### config.mk
export PLATFORM = ihp-sg13g2
export DESIGN_NAME = booth_seq_multiplier_flat
export DESIGN_NICKNAME = d
export VERILOG_FILES = /design/src/rtl/booth_seq_multiplier_if.sv /design/src/rtl/booth_seq_multiplier.sv /design/src/flat_wrapper.sv
export SDC_FILE = /design/constraint.sdc
export NUM_CORES = 1
export LEC_CHECK = 0
export BUFFER_PORTS_ARGS = -buffer_cell sg13g2_buf_2
export CAP_MARGIN = 20
export CORE_ASPECT_RATIO = 0.7
export CORE_MARGIN = 24
export CORE_UTILIZATION = 55
export DETAILED_ROUTE_END_ITERATION = 8
export PLACE_DENSITY = 0.8
export SKIP_CTS_REPAIR_TIMING = 1
export SYNTH_ARGS = -nofsm -noshare
export SYNTH_HDL_FRONTEND = slang
export SYNTH_SLANG_ARGS = --single-unit
export TNS_END_PERCENT = 100
### constraint.sdc
create_clock -name clk -period 2.35 [get_ports clk]
set_input_delay 0.47 -clock clk [delete_from_list [all_inputs] [get_ports clk]]
set_output_delay 0.47 -clock clk [all_outputs]
set_load 0.02 [all_outputs]
### src/rtl/booth_seq_multiplier_if.sv
// booth_seq_multiplier_if: operand/product handshake bundle for booth_seq_multiplier
// in_valid/in_ready   : operand pair handshake (multiplicand, multiplier)
// out_valid/out_ready : product handshake
// busy                : multiplier is running or holding a result
interface booth_seq_multiplier_if #(
    parameter int DATA_WIDTH = 6
);
    logic                      in_valid;
    logic                      in_ready;
    logic [DATA_WIDTH-1:0]     multiplicand;
    logic [DATA_WIDTH-1:0]     multiplier;
    logic                      out_valid;
    logic                      out_ready;
    logic [2*DATA_WIDTH-1:0]   product;
    logic                      busy;
    modport master (
        output in_valid, multiplicand, multiplier, out_ready,
        input  in_ready, out_valid, product, busy
    );
    modport slave (
        input  in_valid, multiplicand, multiplier, out_ready,
        output in_ready, out_valid, product, busy
    );
endinterface

### src/rtl/booth_seq_multiplier.sv
// booth_seq_multiplier: sequential radix-4 Booth signed multiplier, one digit per cycle
// clk, rst (async, active-high)
// bus.slave: in_valid/in_ready + multiplicand/multiplier in, out_valid/out_ready + product out, busy
// Optional BOOTH_EARLY_TERM_EN: finish as soon as the remaining Booth digits are all zero.
module booth_seq_multiplier #(
    parameter int DATA_WIDTH = 6
) (
    input logic clk,
    input logic rst,
    booth_seq_multiplier_if.slave bus
);
    localparam int W  = DATA_WIDTH;
    localparam int N  = (W + 1) / 2;
    localparam int BW = 2 * N;
    localparam int PW = 2 * W;
    localparam int IW = $clog2(N + 1);
    localparam logic [1:0] IDLE = 2'd0;
    localparam logic [1:0] RUN  = 2'd1;
    localparam logic [1:0] DONE = 2'd2;
    logic [1:0]           state;
    logic [PW-1:0]        acc;
    logic [PW-1:0]        a_sh;
    logic [PW-1:0]        mag;
    logic [PW-1:0]        addend;
    logic [BW:0]          bsh;
    logic signed [BW-1:0] b_ext;
    logic [IW-1:0]        idx;
    logic [2:0]           d;
    logic                 zero;
    logic                 two;
    logic                 last;
    logic                 fin;
    assign b_ext = signed'(bus.multiplier);
    // bsh[2:0] is always the current digit window {B[2i+1],B[2i],B[2i-1]}
    assign d      = bsh[2:0];
    assign zero   = (d == 3'b000) || (d == 3'b111);
    assign two    = (d == 3'b011) || (d == 3'b100);
    assign mag    = zero ? '0 : two ? a_sh << 1 : a_sh;
    assign addend = d[2] ? -mag : mag;
    assign last   = idx == IW'(N - 1);
`ifdef BOOTH_EARLY_TERM_EN
    // bsh[BW:2] holds the next look-back bit and every unretired B bit; all equal => only zero digits remain
    assign fin = last || (&bsh[BW:2]) || ~|bsh[BW:2];
`else
    assign fin = last;
`endif
    always_ff @(posedge clk or posedge rst) begin
        if (rst) begin
            state <= IDLE;
            acc   <= '0;
            a_sh  <= '0;
            bsh   <= '0;
            idx   <= '0;
        end else if (state == IDLE && bus.in_valid) begin
            state <= RUN;
            acc   <= '0;
            a_sh  <= {{W{bus.multiplicand[W-1]}}, bus.multiplicand};
            bsh   <= {b_ext, 1'b0};
            idx   <= '0;
        end else if (state == RUN) begin
            acc   <= acc + addend;
            a_sh  <= a_sh << 2;
            bsh   <= {{2{bsh[BW]}}, bsh[BW:2]};
            idx   <= idx + IW'(1);
            state <= fin ? DONE : RUN;
        end else if (state == DONE && bus.out_ready) begin
            state <= IDLE;
        end
    end
    assign bus.in_ready  = state == IDLE;
    assign bus.out_valid = state == DONE;
    assign bus.busy      = state != IDLE;
    assign bus.product   = acc;
endmodule
### src/flat_wrapper.sv
// flat-port wrapper written by rule: the top's interface ports become plain ports
module booth_seq_multiplier_flat 
#(
    parameter int DATA_WIDTH = 6
)
  (clk, rst, bus_in_valid, bus_multiplicand, bus_multiplier, bus_out_ready, bus_in_ready, bus_out_valid, bus_product, bus_busy);
  booth_seq_multiplier_if #(.DATA_WIDTH(DATA_WIDTH)) bus_i ();
  input logic clk;
  input logic rst;
  input wire logic [$bits(bus_i.in_valid)-1:0] bus_in_valid;
  input wire logic [$bits(bus_i.multiplicand)-1:0] bus_multiplicand;
  input wire logic [$bits(bus_i.multiplier)-1:0] bus_multiplier;
  input wire logic [$bits(bus_i.out_ready)-1:0] bus_out_ready;
  output wire logic [$bits(bus_i.in_ready)-1:0] bus_in_ready;
  output wire logic [$bits(bus_i.out_valid)-1:0] bus_out_valid;
  output wire logic [$bits(bus_i.product)-1:0] bus_product;
  output wire logic [$bits(bus_i.busy)-1:0] bus_busy;
  assign bus_i.in_valid = bus_in_valid;
  assign bus_i.multiplicand = bus_multiplicand;
  assign bus_i.multiplier = bus_multiplier;
  assign bus_i.out_ready = bus_out_ready;
  assign bus_in_ready = bus_i.in_ready;
  assign bus_out_valid = bus_i.out_valid;
  assign bus_product = bus_i.product;
  assign bus_busy = bus_i.busy;
  booth_seq_multiplier #(.DATA_WIDTH(DATA_WIDTH)) u_core (.clk(clk), .rst(rst), .bus(bus_i));
endmodule
After elaboration in Yosys (flattened, before gate mapping)
Cells that the tools add are included.
- register bits after elaboration: 35
- input bits: 16
- bits in writable memories: 0
- output and inout port bits: 15
- memory bits (read-only): 0
- memories kept: 0
- word-level logic and storage cells: 39
- latch bits: 0
- order comparisons: 0
- eq/ne operators: 6
- shifts and indexed selects: 0
- multipliers: 0
- divide/modulo/power cells: 0
- reduce and logical (&&, ||, !) cells: 9
- multiplexer cells: 15
- add/subtract/negate cells: 3
- bitwise gates (word level): 0
- operator list (kind ; count):
    two-way mux 12 bit ; 7
    adder 12 bit ; 1
    two-way mux 2 bit ; 6
    negation 12 bit ; 1
    two-way mux 7 bit ; 1
    equality test 3 bit, second input constant ; 2
    two-way mux 6 bit ; 1
    equality test 2 bit, second input constant ; 2
    nonzero test 2 bit ; 2
    equality test 3 x 2 -> 1 bit, second input constant ; 1
    logical NOT 3 bit ; 1
    nonzero test 3 bit ; 1
    adder 2 x 1 -> 2 bit, second input constant ; 1
    equality test 2 x 1 -> 1 bit, second input constant ; 1
    logical AND 1 bit ; 2
    logical NOT 2 bit ; 1
    logical OR 1 bit ; 2

Depth between registers and ports, before layout
- depth in word-level cells: 9
- depth in mapped cells: 16
- depth with buffers taken out: 13

Least setup slack after synthesis
No wires, ideal clock.
- kind: flip-flop to flip-flop
- start point: register u_core.bsh[1]
- end point: register u_core.acc[11] (netlist: u_core.bus.product[11])
- stages on the path, launching flop included: 16
- path buffers: 2
- clock period less this slack: 2422 ps
- library setup time: 119 ps
- data required time: 2231 ps
- setup slack: -72 ps
- arrival: 2303 ps
- cell sequence: dfrbpq_1 > xor2_1 > buf_4 > mux2_1 > o21ai_1 > and4_1 > buf_2 > nand3b_1 > a21oi_1 > mux2_1 > a221oi_1 > or2_1 > nor3_1 > nor4_2 > mux2_1 > a21o_1
- word-level cells in the longest chain between the ends: 9
- elaborated cells on any way between the ends: 13
- classes of those cells: 2 x add/sub; 3 x eq/ne; 5 x mux; 3 x reduce/logical
- ends and longest elaborated chain (element ; line ; text):
    start, declared ; booth_seq_multiplier.sv:25 ; logic [BW:0] bsh;
    start signal, assigned ; booth_seq_multiplier.sv:58 ; bsh <= {b_ext, 1'b0};
    start signal, assigned ; booth_seq_multiplier.sv:63 ; bsh <= {{2{bsh[BW]}}, bsh[BW:2]};
    equality test 3 x 2 -> 1 bit or equality test 3 bit (tied branches) ; booth_seq_multiplier.sv:37 ; assign two = (d == 3'b011) || (d == 3'b100);
    logical OR 1 bit ; booth_seq_multiplier.sv:37 ;
    two-way mux 12 bit ; booth_seq_multiplier.sv:38 ; assign mag = zero ? '0 : two ? a_sh << 1 : a_sh;
    two-way mux 12 bit (*) ; booth_seq_multiplier.sv:38 ;
    negation 12 bit ; booth_seq_multiplier.sv:39 ; assign addend = d[2] ? -mag : mag;
    two-way mux 12 bit (*) ; booth_seq_multiplier.sv:39 ;
    adder 12 bit (*) ; booth_seq_multiplier.sv:61 ; acc <= acc + addend;
    two-way mux 12 bit (*) ; booth_seq_multiplier.sv:60 ; end else if (state == RUN) begin
    two-way mux 12 bit (*) ; booth_seq_multiplier.sv:54 ; end else if (state == IDLE && bus.in_valid) begin
    end signal, assigned ; booth_seq_multiplier.sv:61 ;
    end, declared ; booth_seq_multiplier.sv:21 ; logic [PW-1:0] acc;
Every way passes the cells marked *; elsewhere a longest branch is shown, timed or not. The select of a mux whose other input is x is not followed.
A chain may end at the register's enable or synchronous reset.

Final worst setup path
Same ends and word-level chain as after synthesis.

==> summary.md <==
| Metric | Value |
|---|---|
| Outcome | finished, violations left |
| Violations in the final reports | setup timing |
| Setup repair after global routing missed its margin | yes |
| Worst setup path class | reg2reg |
| Length of routed Metal3 wiring | 5.41 mm |
| Initial drt markers | 236 |
| CTS Buf Count | 9 |
| Wire length of the first global-routing pass | 18.5 mm |
| Final routed wirelength across all metal layers | 12.1 mm |
| Max clock buf depth | 2 |
| Remaining number of nets flagged by the antenna check after routing | 0 |
| Gate family responsible for the most delay along the worst path | simple AND/OR/NAND/NOR gates |
| Count of final setup violators | 4 |
| Final setup skew | 0.00288 ns |
| Clk Tree Root Cell | sg13g2_buf_4 |
| Setup TNS | -0.205 ns |
| Clock-pin transition on the worst setup and hold timing paths | 0.04 ns |
| Vias in the first global route | 3040 |
| Net Count, Synth | 417 |
| Worst-case setup margin in the final layout | -0.0909 ns |
| Final critical-path share of the clock period | 104% |
| Overall die area | 21800 µm² |
| Minimum clock period | 2.44 ns |
| Clock latency on the worst-skew pair | 0.22 ns |
| Highest-count cells in the layout ignoring fill and taps | sg13g2_buf_1 (66), sg13g2_o21ai_1 (49), sg13g2_buf_2 (45), sg13g2_inv_1 (35), sg13g2_nand2_1 (35) |
| Core footprint | 9370 µm² |
| Worst-Margin Slew | 0.367 ns |
| Worst Path Max Fanout | 7 |
| Number of max-fanout violations in the final report | 0 |
| Area growth from synthesis to final layout | 14.3% |
| Buffering stage count on the worst path with inverters included | 1 |
| Hold Crit Class | reg2reg |
| DRC Markers | 0 |
| Kind of end point of the critical path | register |
| Fraction of final layout cells sized beyond drive strength 1 | 16.4% |
| Cell Count Post-Placement | 453 |
| Slew headroom | 85.4% |
| Data arrival time of the worst path | 2.55 ns |
| I/O pin total | 31 |
| Routed length on Metal2 | 5.93 mm |
| Endpoint required time on the critical path | 2.46 ns |
| Core Rows | 21 |
| Via density per instance | 6.57 |
| Number of search-and-repair iterations in the first detailed-routing pass | 4 |
| Combined area of all synthesized cells | 5410 µm² |
| List of cells traversed by the critical path | xor2_1 -> mux2_1 -> o21ai_1 -> and4_2 -> nand3b_1 -> a21oi_2 -> mux2_1 -> a221oi_1 -> buf_2 -> or2_1 -> o21ai_1 -> nor4_2 -> mux2_1 -> a21o_1 |
| Top routing layer used | Metal5 |
| Initial core utilization | 57.7% |
| Number of buffers added on ports | 30 |
| Number of diodes | 0 |
| Total vias in the final route | 3250 |
| Leading cell type in the layout, fill and taps excluded | sg13g2_buf_1 |
| Die boundary width | 166 µm |
| Non-filler cells in the finished layout | 495 |
| Largest net degree at the start of global routing | 9 |
| Total congestion overflow | 0 |
| Primary flip-flop cell chosen by synthesis mapping | sg13g2_dfrbpq_1 |
| Master of the slowest instance on the critical path | sg13g2_dfrbpq_2 |
| Cell Area, Placed | 5680 µm² |
| Routability congestion estimate | 0.499 |
| Yosys warnings | 1 |
| Utilization after layout | 65.9% |
| Sequential element share of the synthesized area | 31.7% |
| Number of hold violations in the final report | 0 |
| Clock tree from TritonCTS | done |
| Launching element type of the critical path | register |
| Final standard cell area without fillers | 6180 µm² |
| Most common cell on crit path | sg13g2_mux2_1 |
| Fin. max-slew vios | 0 |
| Tapcells | 0 |
| Final Net Count | 508 |
| Max Freq | 0.410 GHz |
| Deepest level of the CTS H-tree | 3 |
| Worst reg2reg setup slack | -0.09 ns |
| Metal4 layer wire length in the routed design | 717 µm |
| Routed wire per std cell | 24.4 µm |
| Number of distinct library cell variants in the gate-level netlist after synthesis | 33 |
| Sinks on Clock Net | 35 |
| Synth Register Bits | 35 |
| Total global routing track utilization | 7.12% |
| Average size of a mapped cell | 13.5 µm² |
| Number of violations of the max-capacitance limit | 0 |
| Crit path largest cell delay | 0.23 ns |
| Post-detailed-placement half-perimeter wirelength | 9.15 mm |
| Number of antenna violations at the first check in global routing | 0 |
| Chip Height | 131 µm |
| Post-Synthesis Cells | 401 |
## worst paths after layout
kind	cells past startpoint	from	endpoint
max	14	u_core.bsh[1]	u_core.bus.product[11]
min	2	u_core.bsh[4]	u_core.bsh[4]
max reg2reg	14	u_core.bsh[1]	u_core.bus.product[11]
min reg2reg	2	u_core.bsh[4]	u_core.bsh[4]
max in group asynchronous	4	rst	u_core.a_sh[10]
min in group asynchronous	2	rst	u_core.state[1]
## final cells by class
type	instances	area (µm²)
Clock buffer	9	131
Clock inverter	5	27.2
Fill cell	483	3190
Inverter	30	163
Multi-Input combinational cell	300	3160
Sequential cell	35	1720
Timing Repair Buffer	116	978
## stage by stage
step	setup WS [ns]	hold slack, ns
CTS	-0.0681	0.309
global route	-0.225	0.333
global placement	0.0566	0.292
floorplan	-0.0690	0.279
detailed placement	-0.0424	0.297
finish	-0.0909	0.311
## worst register-to-register path, stage delays in order (launching register included)
cell	delay, ns
sg13g2_dfrbpq_2	0.23
sg13g2_xor2_1	0.15
sg13g2_mux2_1	0.19
sg13g2_o21ai_1	0.13
sg13g2_and4_2	0.22
sg13g2_nand3b_1	0.21
sg13g2_a21oi_2	0.11
sg13g2_mux2_1	0.17
sg13g2_a221oi_1	0.14
sg13g2_buf_2	0.14
sg13g2_or2_1	0.10
sg13g2_o21ai_1	0.08
sg13g2_nor4_2	0.16
sg13g2_mux2_1	0.19
sg13g2_a21o_1	0.11
## synth_stat cells, types with 5 or more instances
cell type	count	area (µm²)
sg13g2_a21o_1	10	127
sg13g2_a21oi_1	31	281
sg13g2_a221oi_1	20	290
sg13g2_a22oi_1	18	195
sg13g2_and2_1	11	99.8
sg13g2_and4_1	5	72.6
sg13g2_buf_1	21	152
sg13g2_buf_2	5	45.4
sg13g2_buf_4	5	72.6
sg13g2_dfrbpq_1	35	1710
sg13g2_inv_1	30	163
sg13g2_mux2_1	11	200
sg13g2_nand2_1	36	261
sg13g2_nand2b_1	7	63.5
sg13g2_nand3_1	9	81.6
sg13g2_nand3b_1	8	102
sg13g2_nand4_1	5	54.4
sg13g2_nor2_1	24	174
sg13g2_nor2b_1	8	72.6
sg13g2_nor3_1	9	81.6
sg13g2_o21ai_1	49	445
sg13g2_or2_1	10	90.7
sg13g2_xnor2_1	6	87.1
sg13g2_xor2_1	8	116
## kinds of logic after synthesis
| family | after synthesis | synth area share (%) |
|---|---|---|
| and+or+nand+nor | 146 | 24.8 |
| AOI/OAI and AO/OA | 129 | 25.0 |
| buffers and inverters | 66 | 11.0 |
| DFF | 35 | 31.7 |
| xor gates and xnor gates | 14 | 3.76 |
| muxes | 11 | 3.69 |
## registers in the layout, indices dropped and copies added (netlist names)
name                flops
u_core.bus.product     12
u_core.a_sh            12
u_core.bsh              7
u_core.state            2
u_core.idx              2
## routing by layer
| layer | GRT usage (%) | vias to the layer above |
|---|---|---|
| Metal1 | - | 1634 |
| Metal2 | 17.7 | 1485 |
| Metal3 | 11.5 | 127 |
| Metal4 | 0 | 4 |
| Metal5 | 0 | - |
Power is left out: the tool's default activity adds up to more than one toggle a clock period on the data nets, which glitch-free logic cannot reach.
